## src/rtl/logic_unit_pkg.sv

```systemverilog
// -----------------------------------------------------------------------------
// logic_unit_pkg
// Shared definitions for the registered logic unit and its serial shifter:
//   - default operand / result widths (the result width is shared with the
//     arithmetic units so every unit feeds the same result mux)
//   - operation code enum (3-bit op field)
//   - controller state enum
// -----------------------------------------------------------------------------
package logic_unit_pkg;

  localparam int LU_WIDTH     = 32;
  localparam int LU_OUT_WIDTH = 67;

  typedef enum logic [2:0] {
    OP_AND  = 3'b000,
    OP_OR   = 3'b001,
    OP_XOR  = 3'b010,
    OP_NAND = 3'b011,
    OP_NOR  = 3'b100,
    OP_XNOR = 3'b101,
    OP_SHL  = 3'b110,
    OP_SHR  = 3'b111
  } lu_op_e;

  typedef enum logic [1:0] {
    ST_IDLE  = 2'd0,
    ST_SHIFT = 2'd1,
    ST_DONE  = 2'd2
  } lu_state_e;

  function automatic logic is_shift_op(input lu_op_e op);
    return (op == OP_SHL) || (op == OP_SHR);
  endfunction

endpackage

```

## src/rtl/logic_serial_shifter.sv

```systemverilog
// -----------------------------------------------------------------------------
// logic_serial_shifter
// Work register plus down-counter for one-bit-per-clock logical shifts.
// Ports:
//   clk       system clock, rising edge
//   rst_b     asynchronous active-low reset (clears work, count, direction)
//   i_load    load i_data / i_amount / direction from i_op
//   i_op      operation; only SHL vs. SHR matters here
//   i_data    shift source
//   i_amount  number of single-bit steps to perform (must be > 0 when loaded)
//   i_step    advance one bit position and decrement the count
//   o_next    work value after one more step (zero fill)
//   o_last    the step about to be taken is the final one (count == 1)
// -----------------------------------------------------------------------------
module logic_serial_shifter
  import logic_unit_pkg::*;
#(
  parameter int WIDTH = LU_WIDTH,
  parameter int SHW   = $clog2(WIDTH)
) (
  input  logic             clk,
  input  logic             rst_b,
  input  logic             i_load,
  input  lu_op_e           i_op,
  input  logic [WIDTH-1:0] i_data,
  input  logic [SHW-1:0]   i_amount,
  input  logic             i_step,
  output logic [WIDTH-1:0] o_next,
  output logic             o_last
);

  logic [WIDTH-1:0] r_work;
  logic [SHW-1:0]   r_cnt;
  logic             r_left;

  // The controller captures o_next on the last step, so the final shifted
  // value never has to sit in r_work for an extra cycle.
  assign o_next = r_left ? (r_work << 1) : (r_work >> 1);
  assign o_last = (r_cnt == SHW'(1));

  always_ff @(posedge clk or negedge rst_b) begin
    if (!rst_b) begin
      r_work <= '0;
      r_cnt  <= '0;
      r_left <= 1'b0;
    end else if (i_load) begin
      r_work <= i_data;
      r_cnt  <= i_amount;
      r_left <= (i_op == OP_SHL);
    end else if (i_step) begin
      r_work <= o_next;
      r_cnt  <= r_cnt - SHW'(1);
    end
  end

endmodule

```

## src/rtl/logic_unit_seq.sv

```systemverilog
// -----------------------------------------------------------------------------
// logic_unit_seq
// Registered logic unit: AND/OR/XOR/NAND/NOR/XNOR in one cycle, logical
// SHL/SHR serially at one bit per clock, with a start/busy/done handshake.
// The result is zero-extended to OUT_WIDTH for the shared result mux.
// Ports:
//   clk     system clock, rising edge
//   rst_b   asynchronous active-low reset; abandons any operation in flight
//   start   request, sampled only while idle
//   op      operation code (see lu_op_e)
//   a       operand A / shift source
//   b       operand B; for shifts b[SHW-1:0] is the shift amount
//   busy    high whenever the unit is not idle
//   done    one-cycle pulse, result valid from this cycle
//   result  registered result, bits [OUT_WIDTH-1:WIDTH] always zero
// Optional build macro LOGIC_UNIT_SEQ_FLAGS_EN adds:
//   zero    registered (result[WIDTH-1:0] == 0), resets to 1
//   parity  registered XOR-reduce of result[WIDTH-1:0], resets to 0
// -----------------------------------------------------------------------------
module logic_unit_seq
  import logic_unit_pkg::*;
#(
  parameter int WIDTH     = LU_WIDTH,
  parameter int OUT_WIDTH = LU_OUT_WIDTH,
  parameter int SHW       = $clog2(WIDTH)
) (
  input  logic                 clk,
  input  logic                 rst_b,
  input  logic                 start,
  input  logic [2:0]           op,
  input  logic [WIDTH-1:0]     a,
  input  logic [WIDTH-1:0]     b,
  output logic                 busy,
  output logic                 done,
  output logic [OUT_WIDTH-1:0] result
`ifdef LOGIC_UNIT_SEQ_FLAGS_EN
  ,
  output logic                 zero,
  output logic                 parity
`endif
);

  lu_state_e        r_state;
  lu_state_e        w_state_next;
  lu_op_e           w_op;
  logic [SHW-1:0]   w_k;
  logic [WIDTH-1:0] w_bitwise;
  logic [WIDTH-1:0] w_shift_next;
  logic [WIDTH-1:0] w_res_val;
  logic             w_res_load;
  logic             w_load;
  logic             w_step;
  logic             w_last;
  logic [WIDTH-1:0] r_result;

  assign w_op = lu_op_e'(op);
  assign w_k  = b[SHW-1:0];

  // Single-cycle path. Shift codes fall through to A, which is exactly the
  // answer for a zero shift amount.
  always_comb begin
    w_bitwise = a;
    case (w_op)
      OP_AND:  w_bitwise = a & b;
      OP_OR:   w_bitwise = a | b;
      OP_XOR:  w_bitwise = a ^ b;
      OP_NAND: w_bitwise = ~(a & b);
      OP_NOR:  w_bitwise = ~(a | b);
      OP_XNOR: w_bitwise = ~(a ^ b);
      default: w_bitwise = a;
    endcase
  end

  logic_serial_shifter #(
    .WIDTH (WIDTH),
    .SHW   (SHW)
  ) u_shifter (
    .clk      (clk),
    .rst_b    (rst_b),
    .i_load   (w_load),
    .i_op     (w_op),
    .i_data   (a),
    .i_amount (w_k),
    .i_step   (w_step),
    .o_next   (w_shift_next),
    .o_last   (w_last)
  );

  always_ff @(posedge clk or negedge rst_b) begin
    if (!rst_b) r_state <= ST_IDLE;
    else        r_state <= w_state_next;
  end

  always_comb begin
    w_state_next = r_state;
    w_load       = 1'b0;
    w_step       = 1'b0;
    w_res_load   = 1'b0;
    w_res_val    = w_bitwise;
    case (r_state)
      ST_IDLE: begin
        if (start) begin
          if (is_shift_op(w_op) && (w_k != '0)) begin
            w_load       = 1'b1;
            w_state_next = ST_SHIFT;
          end else begin
            w_res_load   = 1'b1;
            w_res_val    = w_bitwise;
            w_state_next = ST_DONE;
          end
        end
      end
      ST_SHIFT: begin
        w_step = 1'b1;
        if (w_last) begin
          w_res_load   = 1'b1;
          w_res_val    = w_shift_next;
          w_state_next = ST_DONE;
        end
      end
      ST_DONE: begin
        w_state_next = ST_IDLE;
      end
      default: begin
        w_state_next = ST_IDLE;
      end
    endcase
  end

  always_ff @(posedge clk or negedge rst_b) begin
    if (!rst_b)          r_result <= '0;
    else if (w_res_load) r_result <= w_res_val;
  end

  assign busy = (r_state != ST_IDLE);
  assign done = (r_state == ST_DONE);

  generate
    if (OUT_WIDTH > WIDTH) begin : g_zext
      assign result = {{(OUT_WIDTH - WIDTH){1'b0}}, r_result};
    end else begin : g_nozext
      assign result = r_result;
    end
  endgenerate

`ifdef LOGIC_UNIT_SEQ_FLAGS_EN
  logic r_zero;
  logic r_parity;

  always_ff @(posedge clk or negedge rst_b) begin
    if (!rst_b) begin
      r_zero   <= 1'b1;
      r_parity <= 1'b0;
    end else if (w_res_load) begin
      r_zero   <= (w_res_val == '0);
      r_parity <= ^w_res_val;
    end
  end

  assign zero   = r_zero;
  assign parity = r_parity;
`endif

endmodule

```

## config.mk

```make
export PLATFORM = asap7
export DESIGN_NAME = logic_unit_seq
export DESIGN_NICKNAME = d
export VERILOG_FILES = /design/src/rtl/logic_unit_pkg.sv /design/src/rtl/logic_serial_shifter.sv /design/src/rtl/logic_unit_seq.sv
export SDC_FILE = /design/constraint.sdc
export NUM_CORES = 1
export LEC_CHECK = 0
export ABC_AREA = 1
export BUFFER_PORTS_ARGS = -buffer_cell BUFx2_ASAP7_75t_R
export CORE_MARGIN = 1.2
export CORE_UTILIZATION = 50
export CORNER = BC
export DETAILED_ROUTE_END_ITERATION = 12
export GPL_TIMING_DRIVEN = 1
export PLACE_DENSITY_LB_ADDON = 0.3
export RECOVER_POWER = 50
export REMOVE_ABC_BUFFERS = 1
export SLEW_MARGIN = 0
export SYNTH_ARGS = -nofsm -noshare
export SYNTH_HDL_FRONTEND = slang
export SYNTH_SLANG_ARGS = --single-unit
```

## constraint.sdc

```tcl
# times in ps, capacitances in fF
create_clock -name clk -period 250 [get_ports clk]
set_input_delay 50 -clock clk [delete_from_list [all_inputs] [get_ports clk]]
set_output_delay 50 -clock clk [all_outputs]
set_load 1 [all_outputs]
```

==> results.txt, run 1 <==
Mapped Area - 106 µm²
Die ar. - 288 µm²
ANT cells - 0
Routed via count - 8,253
Power Density - 24,900 nW/µm²
Post-DP Area - 119 µm²
Worst R2R Path Depth - 7
Worst Max-Slew Pin Slew - 306 ps
Hold EP - u_shifter.r_work[19]$_DFFE_PN0P_
M3 WL - 1.20 mm
CP Launch Type - register
Total Nets Final - 1,171
Top post-synthesis cells by count - NAND2x1 (161), NOR2x1 (131), OAI21x1 (100)
CP bufs+invs - 2
Max-Cap Viols - 0
Register area share after synthesis - 25.7%
Status - complete, no violations
Top Family by Delay on Critical Path - simple AND/OR/NAND/NOR gates
Leak pwr - 67.4 nW
Place WS - 12.7 ps
Unrepaired setup endpoints after global routing - false
Worst path max stage delay - 59 ps
Post-DP HPWL - 1.89 mm
Most frequent cell after synthesis - NAND2x1
Worst-path clk slew - 18 ps
Via density per instance - 6.81
Crit. End Element - register
Vias in the first global route - 7,792
Hold WC Path Type - primary input to register
Routed WL per cell - 2.05 µm
Port bufs - 103
Global-route wire length before repair - 3.89 mm
Clock Latency Late Sink - 48 ps
Fmax - 4.32 GHz
Slew Viols, Final - 0
Area Growth Syn to Fin - 13.8%
Slew HR - 4.40%
Top FF cell, synth - DFFASRHQNx1
Die Y-Extent - 17.0 µm
CTS tree - done
Core Region - 208 µm²
Cts hold-fix bufs - 0
FF+latch count, synth - 72
Largest fanout on the critical path - 15
Antenna viol nets, final - 0
Worst flop-to-flop path startpoint - r_state[1]$_DFFE_PN0P_
Synth unique cells - 25
Worst Path Arrival - 265 ps
DP Cell Count - 1,196
Final Hold Fails - 0
Capturing point of the worst reg2reg path - r_result[22]$_DFFE_PN0P_
HP Start - a[19]
Largest cells by area after synthesis - DFFASRHQNx1 (26%), NAND2x1 (13%), OAI21x1 (11%), NOR2x1 (11%), AOI21x1 (8.4%)
Gpl congestion - 0.604
Largest net degree at the start of global routing - 73
TNS Setup - 0 ps
Root buffer cell - BUFx4
Detailed Route Iter0 Violations - 94
CP Class - register to register
CTS Buf Count - 9
Std-Cell Rows - 53
Chip width - 17.0 µm
Post-route DRC - 0
Slowest cell on crit path - DFFASRHQNx1
Clock Sinks - 72
Wl on M2 - 886 µm
Worst hold path cell count - 3
Worst EP required - 284 ps
Initial Utilization - 51.2%
FFs w/ async S/R, synth - 100%
Post-CTS setup buffers - 0
Grt total ovfl - 0
Part of the cycle the worst path needs - 92.7%
Layout Skew - 2.61 ps
Hold Worst Slack - 15.5 ps
GRT Util Overall - 10.7%
Post-cts resize count - 0
CP Cell Sequence - INVx1 -> NOR2x2 -> NAND3x2 -> BUFx6f -> NAND2x1 -> NOR3x1 -> OAI21x1
H-tree depth - 3
Fin crit period - 232 ps
Cell area after layout - 121 µm²
Ports - 139
Endpoints failing setup - 0
Max VDD drop - 0.00662 V
Post-route insts no fill - 1,212
Cells after Synth - 929
TritonRoute pass-1 iters - 4
Syn. warnings - 1
PnR worst setup slack - 18.4 ps
Wire length on M4 - 297 µm
Deepest clock path buffer count - 2
Syn Area/Cell - 0.114 µm²
Share of layout cells above drive strength 1 - 25.9%
Final WL - 2.49 mm
Yosys top cell area share - 25.7%
Post-synth top area cell - DFFASRHQNx1
Reg2Reg Setup Slack - 18 ps
==> state kept, by name, indices dropped and copies added, names as in the netlist <==
register	flops
r_result	32
r_state	2
u_shifter.r_cnt	5
u_shifter.r_left	1
u_shifter.r_work	32
==> area by class of cell <==
cell class                      count  area (µm²)
Clock buffer                       15        1.92
Clock inverter                      1      0.0729
Fill cell                        1249        86.8
Inverter                           92        4.10
Multi-Input combinational cell    681        68.6
Sequential cell                    72        27.3
Tap cell                          106        3.09
Tie cell                          107        4.68
Timing Repair Buffer              138        11.3
==> through the flow <==
| step | util, % | total power, mW |
|---|---|---|
| global placement | 57.3 | 2.66 |
| CTS | 58.3 | 3.02 |
| global route | 58.3 | 3.13 |
| detailed placement | 57.3 | 2.67 |
| finish | 58.3 | 3.01 |
| floorplan | - | 2.31 |
==> layout by cell type (no fill, tap or decap), types with 18 or more instances in the layout <==
cell and n:
AOI21x1 77, OAI21x1 100, NAND2x1 161, BUFx2 105, AND2x2 60, DFFASRHQNx1 72
OR2x2 27, INVx1 87, TIELOx1 35, OA21x2 26, NOR2x1 131, BUFx3 21
AO21x1 37, TIEHIx1 72, AOI22x1 18
==> per-layer routing <==
metal  track usage, %  part of all wire, %
M7                  0                    0
M5               3.23                  4.2
M3               21.5                   48
M4               2.63                   12
M6                  0                    0
M2               24.6                   36
==> worst min-delay path: stages <==
cell	delay, ps
BUFx2	13
AOI21x1	8
OAI21x1	5
==> where the power goes <==
part	switching, mW	internal, mW	total [mW]
logic	1.00	0.764	1.77
registers	0.160	0.734	0.894
clock network	0.162	0.191	0.353
total	1.33	1.69	3.01
==> how the worst max path moves through the flow <==
stage / from / end / slack, ps / cells past startpoint
floorplan: op[1] / u_shifter.r_cnt[1]$_DFFE_PN0P_ / -107 / 6
global placement: op[1] / r_result[23]$_DFFE_PN0P_ / 18 / 8
detailed placement: op[1] / r_result[31]$_DFFE_PN0P_ / 13 / 8
CTS: r_state[1]$_DFFE_PN0P_ / r_result[31]$_DFFE_PN0P_ / 22 / 7
global route: r_state[1]$_DFFE_PN0P_ / r_result[13]$_DFFE_PN0P_ / 12 / 7
finish: r_state[1]$_DFFE_PN0P_ / r_result[22]$_DFFE_PN0P_ / 18 / 7
==> logic make-up (layout without fill, tap and decap cells) <==
family,Yosys count,after routing,share of synthesized area [%]
xor+xnor,8,8,1.21
buf+inv,174,246,9.87
simple gates,409,409,34.9
other cells,2,107,0.0822
flops,72,72,25.7
compound gates,264,264,28.2
(Power assumes the default switching activity.)
==> run 2: changes to the inputs <==
--- a/config.mk
+++ b/config.mk
@@ -8,7 +8,7 @@
 export ABC_AREA = 1
 export BUFFER_PORTS_ARGS = -buffer_cell BUFx2_ASAP7_75t_R
 export CORE_MARGIN = 1.2
-export CORE_UTILIZATION = 50
+export CORE_UTILIZATION = 41
 export CORNER = BC
 export DETAILED_ROUTE_END_ITERATION = 12
 export GPL_TIMING_DRIVEN = 1
==> run 2 against run 1 <==
Worst setup slack improved by 5.1 ps; critical path depth is the same; flip-flop and latch count unchanged; register-to-register slack improved by 5 ps; combinational power hardly changed; total power down 0.48%; global-route usage decreased by 1.3 points; final cell count is 1.2% higher; sequential power increased by 0.8%.
==> results.txt, run 2 (synthesis results as in run 1) <==
Status - complete, no violations (unchanged)
CTS Buf Count - 9 (unchanged)
Routed via count - 8,358 (was 8,253)
Total Nets Final - 1,174 (was 1,171)
Hold WC Path Type - primary input to asynchronous set/reset pin (was primary input to register)
Post-cts resize count - 0 (unchanged)
Wl on M2 - 1.02 mm (was 886 µm)
Max VDD drop - 0.00739 V (was 0.00662 V)
CP Launch Type - register (unchanged)
Leak pwr - 67.3 nW (was 67.4 nW)
Fmax - 4.41 GHz (was 4.32 GHz)
Ports - 139 (unchanged)
Area Growth Syn to Fin - 14.1% (was 13.8%)
Gpl congestion - 0.574 (was 0.604)
Combinational share of power - 59.1% (was 58.6%)
Die Y-Extent - 18.5 µm (was 17.0 µm)
P_sw - 1.36 mW (was 1.33 mW)
M3 WL - 1.25 mm (was 1.20 mm)
TritonRoute pass-1 iters - 4 (unchanged)
Vias in the first global route - 7,723 (was 7,792)
Deepest clock path buffer count - 2 (unchanged)
Place WS - 10.3 ps (was 12.7 ps)
Die ar. - 342 µm² (was 288 µm²)
Initial Utilization - 41.6% (was 51.2%)
CTS tree - done (unchanged)
Worst-path clk slew - 20 ps (was 18 ps)
Root buffer cell - BUFx4 (unchanged)
Worst Path Arrival - 271 ps (was 265 ps)
H-tree depth - 3 (unchanged)
Crit. End Element - register (unchanged)
Grt total ovfl - 0 (unchanged)
Cts hold-fix bufs - 0 (unchanged)
Clock Power Share - 10.9% (was 11.7%)
Global-route wire length before repair - 4.07 mm (was 3.89 mm)
Core Region - 255 µm² (was 208 µm²)
Worst Max-Slew Pin Slew - 125 ps (was 306 ps)
Net Sw Frac - 45.2% (was 44.0%)
Fin crit period - 227 ps (was 232 ps)
Post-CTS setup buffers - 0 (unchanged)
Biggest regs - r_result: 32 flops, u_shifter.r_work: 32 flops, u_shifter.r_cnt: 5 flops (unchanged)
Worst EP required - 294 ps (was 284 ps)
Endpoints failing setup - 0 (unchanged)
Clock Latency Late Sink - 49 ps (was 48 ps)
Most frequent cells in the layout - NAND2x1 (161), NOR2x1 (131), BUFx2 (106) (was NAND2x1 (161), NOR2x1 (131), BUFx2 (105))
Final Hold Fails - 0 (unchanged)
PnR worst setup slack - 23.5 ps (was 18.4 ps)
Port bufs - 103 (unchanged)
Largest fanout on the critical path - 18 (was 15)
CP Class - register to register (unchanged)
Share of layout cells above drive strength 1 - 26.1% (was 25.9%)
Commonest non-fill, non-tap cell in the layout - NAND2x1 (unchanged)
Clock Sinks - 72 (unchanged)
Filler cells - 1,464 (was 1,249)
ANT cells - 0 (unchanged)
Slew HR - 61.0% (was 4.40%)
GRT Util Overall - 9.38% (was 10.7%)
Post-route DRC - 0 (unchanged)
Post-DP HPWL - 2.03 mm (was 1.89 mm)
Final WL - 2.64 mm (was 2.49 mm)
Wire length on M4 - 275 µm (was 297 µm)
Power Density - 24,700 nW/µm² (was 24,900 nW/µm²)
Part of the cycle the worst path needs - 90.6% (was 92.7%)
Cell Int Power - 1.64 mW (was 1.69 mW)
Routed WL per cell - 2.15 µm (was 2.05 µm)
Detailed Route Iter0 Violations - 89 (was 94)
Finished Core Util - 47.5% (was 58.3%)
Largest net degree at the start of global routing - 45 (was 73)
Max-Cap Viols - 0 (unchanged)
Flop pwr share - 30.0% (was 29.7%)
Layout Skew - 4.15 ps (was 2.61 ps)
Via density per instance - 6.81 (about the same)
Chip width - 18.5 µm (was 17.0 µm)
Slew Viols, Final - 0 (unchanged)
Total power - 3.00 mW (was 3.01 mW)
Std-Cell Rows - 59 (was 53)
Unrepaired setup endpoints after global routing - false (unchanged)
Antenna viol nets, final - 0 (unchanged)
==> run 2: cell count changes in the layout (fill, tap and decap cells not counted), sizes merged <==
| cell | change |
|---|---|
| INV | +4 |
| BUF | -1 |
==> run 2: path summary, 6_finish.rpt <==
check,cells after the start,endpoint,slack [ps],from
setup / recovery,7,r_result[12]$_DFFE_PN0P_,23,r_state[1]$_DFFE_PN0P_
hold / removal,1,r_result[21]$_DFFE_PN0P_,12,rst_b
setup reg to reg,7,r_result[12]$_DFFE_PN0P_,23,r_state[1]$_DFFE_PN0P_
hold reg to reg,1,u_shifter.r_cnt[4]$_DFFE_PN0P_,39,u_shifter.r_cnt[4]$_DFFE_PN0P_
max in group asynchronous,2,r_result[9]$_DFFE_PN0P_,149,rst_b
min in group clk,3,u_shifter.r_work[23]$_DFFE_PN0P_,14,a[23]
==> run 2: layout make-up <==
class / instances / area, µm² / share of cell area, %
multi-input combinational: 681 / 68.6 / 56.5
tap: 118 / 3.44 / 2.84
timing repair buffer: 141 / 11.4 / 9.42
clock buffer: 11 / 1.33 / 1.09
tie: 107 / 4.68 / 3.86
inverter: 92 / 4.10 / 3.38
sequential: 72 / 27.3 / 22.5
clock inverter: 5 / 0.452 / 0.373
==> run 2: worst max-delay path, cell delays in order, from the launching register on <==
cell and delay (ps):
DFFASRHQNx1 60, INVx1 19, NOR2x2 23, NAND3x2 40
BUFx6f 26, NOR2x1 15, AOI21x1 13, NAND2x1 8
==> run 2: power groups by stage <==
stage	Clock [mW]	Sequential, mW	Combinational [mW]
5_1_grt	0.341	0.915	1.86
6_report	0.326	0.901	1.77
2_1_floorplan	0	0.898	1.41
4_1_cts	0.328	0.900	1.78
3_5_place_dp	0	0.913	1.78
3_3_place_gp	0	0.912	1.77
==> run 2: layer usage <==
metal / global-route usage (%) / vias up / share of wire [%]
M1: - / 3169 / -
M2: 22.2 / 4584 / 39
M3: 18.4 / 509 / 47
M4: 2.75 / 96 / 10
M5: 2.39 / 0 / 3.7
M6: 0 / 0 / 0
M7: 0 / - / 0
==> run 2: stage by stage <==
stage | setup TNS, ps | hold slack (ps) | cells | cell area, µm²
after global routing | 0 | 11.3 | 1227 | 121
final | 0 | 11.8 | 1227 | 121
after detailed placement | 0 | 38.0 | 1211 | 120
after floorplan | -5826 | 33.1 | 952 | 105
after CTS | 0 | 12.2 | 1227 | 121
after global placement | 0 | 38.2 | 1211 | 120
==> run 3: changes to the inputs <==
--- a/config.mk
+++ b/config.mk
@@ -8,7 +8,7 @@
 export ABC_AREA = 1
 export BUFFER_PORTS_ARGS = -buffer_cell BUFx2_ASAP7_75t_R
 export CORE_MARGIN = 1.2
-export CORE_UTILIZATION = 41
+export CORE_UTILIZATION = 58
 export CORNER = BC
 export DETAILED_ROUTE_END_ITERATION = 12
 export GPL_TIMING_DRIVEN = 1
==> constraint.sdc (replaced) <==
# times in ps, capacitances in fF
create_clock -name clk -period 250 [get_ports clk]
set_input_delay 50 -clock clk [delete_from_list [all_inputs] [get_ports clk]]
set_output_delay 50 -clock clk [all_outputs]
set_load 10 [all_outputs]
==> run 3 against run 2 <==
Clock power rose by 7.1%; total power rose by 13%; global-route usage rose by 2.5 points; largest cell class unchanged; sequential share of layout area rose by 0.081 points; register-to-register slack improved by 3 ps; die area fell by 26%; final cell count fell by 1.4%; clock skew fell by 0.94 ps; critical path type unchanged; critical endpoint is now r_result[1]$_DFFE_PN0P_.
==> results.txt, run 3 (synthesis results as in run 1) <==
Finished Core Util - 68.0% (was 47.5%)
Port bufs - 103 (unchanged)
Antenna viol nets, final - 0 (unchanged)
Fmax - 4.47 GHz (was 4.41 GHz)
Unrepaired setup endpoints after global routing - false (unchanged)
Detailed Route Iter0 Violations - 100 (was 89)
Die Y-Extent - 15.9 µm (was 18.5 µm)
Final WL - 2.44 mm (was 2.64 mm)
Slew Viols, Final - 0 (unchanged)
Ports - 139 (unchanged)
Global-route wire length before repair - 3.82 mm (was 4.07 mm)
Post-cts resize count - 0 (unchanged)
Worst Path Arrival - 258 ps (was 271 ps)
DP Cell Count - 1,194 (was 1,211)
Routed via count - 8,373 (was 8,358)
Max-Cap Viols - 0 (unchanged)
Core Region - 178 µm² (was 255 µm²)
Most frequent cells in the layout - NAND2x1 (162), NOR2x1 (131), BUFx2 (106) (was NAND2x1 (161), NOR2x1 (131), BUFx2 (106))
CP Class - register to register (unchanged)
Area Growth Syn to Fin - 13.7% (was 14.1%)
Part of the cycle the worst path needs - 89.5% (was 90.6%)
Worst EP required - 284 ps (was 294 ps)
Clock Latency Late Sink - 49 ps (about the same)
TritonRoute pass-1 iters - 4 (unchanged)
Deepest clock path buffer count - 2 (unchanged)
Leak pwr - 67.3 nW (about the same)
Fin crit period - 224 ps (was 227 ps)
Root buffer cell - BUFx4 (unchanged)
Std-Cell Rows - 49 (was 59)
PnR worst setup slack - 26.1 ps (was 23.5 ps)
Chip width - 15.9 µm (was 18.5 µm)
Clock Sinks - 72 (unchanged)
Die ar. - 254 µm² (was 342 µm²)
Via density per instance - 6.92 (was 6.81)
Biggest regs - r_result: 32 flops, u_shifter.r_work: 32 flops, u_shifter.r_cnt: 5 flops (unchanged)
Worst-path clk slew - 19 ps (was 20 ps)
Post-CTS setup buffers - 0 (unchanged)
Share of layout cells above drive strength 1 - 26.2% (was 26.1%)
Cts hold-fix bufs - 0 (unchanged)
Max VDD drop - 0.00660 V (was 0.00739 V)
Worst R2R Path Depth - 5 (was 7)
Post-route DRC - 0 (unchanged)
Post-route insts no fill - 1,210 (was 1,227)
ANT cells - 0 (unchanged)
Total power - 3.39 mW (was 3.00 mW)
Final Hold Fails - 0 (unchanged)
H-tree depth - 3 (unchanged)
Total Nets Final - 1,177 (was 1,174)
CTS Buf Count - 9 (unchanged)
Wire length on M4 - 356 µm (was 275 µm)
Reg2Reg Setup Slack - 26 ps (was 23 ps)
Initial Utilization - 59.8% (was 41.6%)
Crit. End Element - register (unchanged)
Largest net degree at the start of global routing - 42 (was 45)
Vias in the first global route - 7,854 (was 7,723)
CP Launch Type - register (unchanged)
Worst Max-Slew Pin Slew - 150 ps (was 125 ps)
Commonest non-fill, non-tap cell in the layout - NAND2x1 (unchanged)
Grt total ovfl - 0 (unchanged)
Routed WL per cell - 2.01 µm (was 2.15 µm)
Worst flop-to-flop path startpoint - r_state[1]$_DFFE_PN0P_ (unchanged)
Slew HR - 53.0% (was 61.0%)
Endpoints failing setup - 0 (unchanged)
CTS tree - done (unchanged)
Place WS - 17.7 ps (was 10.3 ps)
GRT Util Overall - 11.9% (was 9.38%)
Power Density - 28,000 nW/µm² (was 24,700 nW/µm²)
Filler cells - 1,045 (was 1,464)
Capturing point of the worst reg2reg path - r_result[1]$_DFFE_PN0P_ (was r_result[12]$_DFFE_PN0P_)
Hold WC Path Type - primary input to asynchronous set/reset pin (unchanged)
Post-DP HPWL - 1.88 mm (was 2.03 mm)
M3 WL - 1.18 mm (was 1.25 mm)
Largest fanout on the critical path - 14 (was 18)
Wl on M2 - 798 µm (was 1.02 mm)
Gpl congestion - 0.581 (was 0.574)
Status - complete, no violations (unchanged)
Layout Skew - 3.21 ps (was 4.15 ps)
## run 3: how the worst max path moves through the flow
stage | endpoint | cells after the start | start
6_report | r_result[1]$_DFFE_PN0P_ | 5 | r_state[1]$_DFFE_PN0P_
4_1_cts | r_result[10]$_DFFE_PN0P_ | 8 | r_state[1]$_DFFE_PN0P_
3_5_place_dp | r_result[1]$_DFFE_PN0P_ | 8 | op[2]
3_3_place_gp | r_result[1]$_DFFE_PN0P_ | 8 | op[2]
5_1_grt | r_result[12]$_DFFE_PN0P_ | 8 | r_state[1]$_DFFE_PN0P_
2_1_floorplan | u_shifter.r_cnt[1]$_DFFE_PN0P_ | 6 | op[1]
## run 3: cell type report
type | instances | area [µm²] | area share [%]
multi-input cells | 681 | 68.6 | 56.7
repair buffers | 144 | 11.5 | 9.49
tie cells | 107 | 4.68 | 3.87
clock buffers | 13 | 1.69 | 1.40
inverters | 92 | 4.10 | 3.39
well taps | 98 | 2.86 | 2.36
clock inverters | 3 | 0.248 | 0.205
flip-flops and latches | 72 | 27.3 | 22.6
## run 3: routing by layer
| metal | GRT usage (%) | vias to the layer above | share of wire, % |
|---|---|---|---|
| M6 | 0 | 2 | 0 |
| M5 | 3.66 | 2 | 4.4 |
| M4 | 3.47 | 87 | 15 |
| M3 | 24.3 | 635 | 48 |
| M7 | 0 | - | 0 |
| M2 | 26.2 | 4472 | 33 |
| M1 | - | 3175 | - |
## run 3: where the power goes
| part | switching [mW] | total [mW] | internal, mW | leakage, nW |
|---|---|---|---|---|
| clock | 0.171 | 0.349 | 0.178 | 1.59 |
| sequential | 0.167 | 0.899 | 0.732 | 8.22 |
| combinational | 1.36 | 2.14 | 0.774 | 57.5 |
| total | 1.70 | 3.39 | 1.69 | 67.3 |
## run 3: stage by stage
stage,TNS [ps],cell area (µm²),hold WS [ps]
after floorplan,-5826,105,33.1
after global placement,0,119,38.0
after detailed placement,0,119,38.0
after CTS,0,121,2.91
after global routing,0,121,0.952
final,0,121,1.96
## run 3: worst max-delay path, stage by stage (launching register included)
cell and delay (ps):
DFFASRHQNx1 61, AND3x1 33, NAND2x1 41, INVx2 40, OAI21x1 15, NAND2x1 12
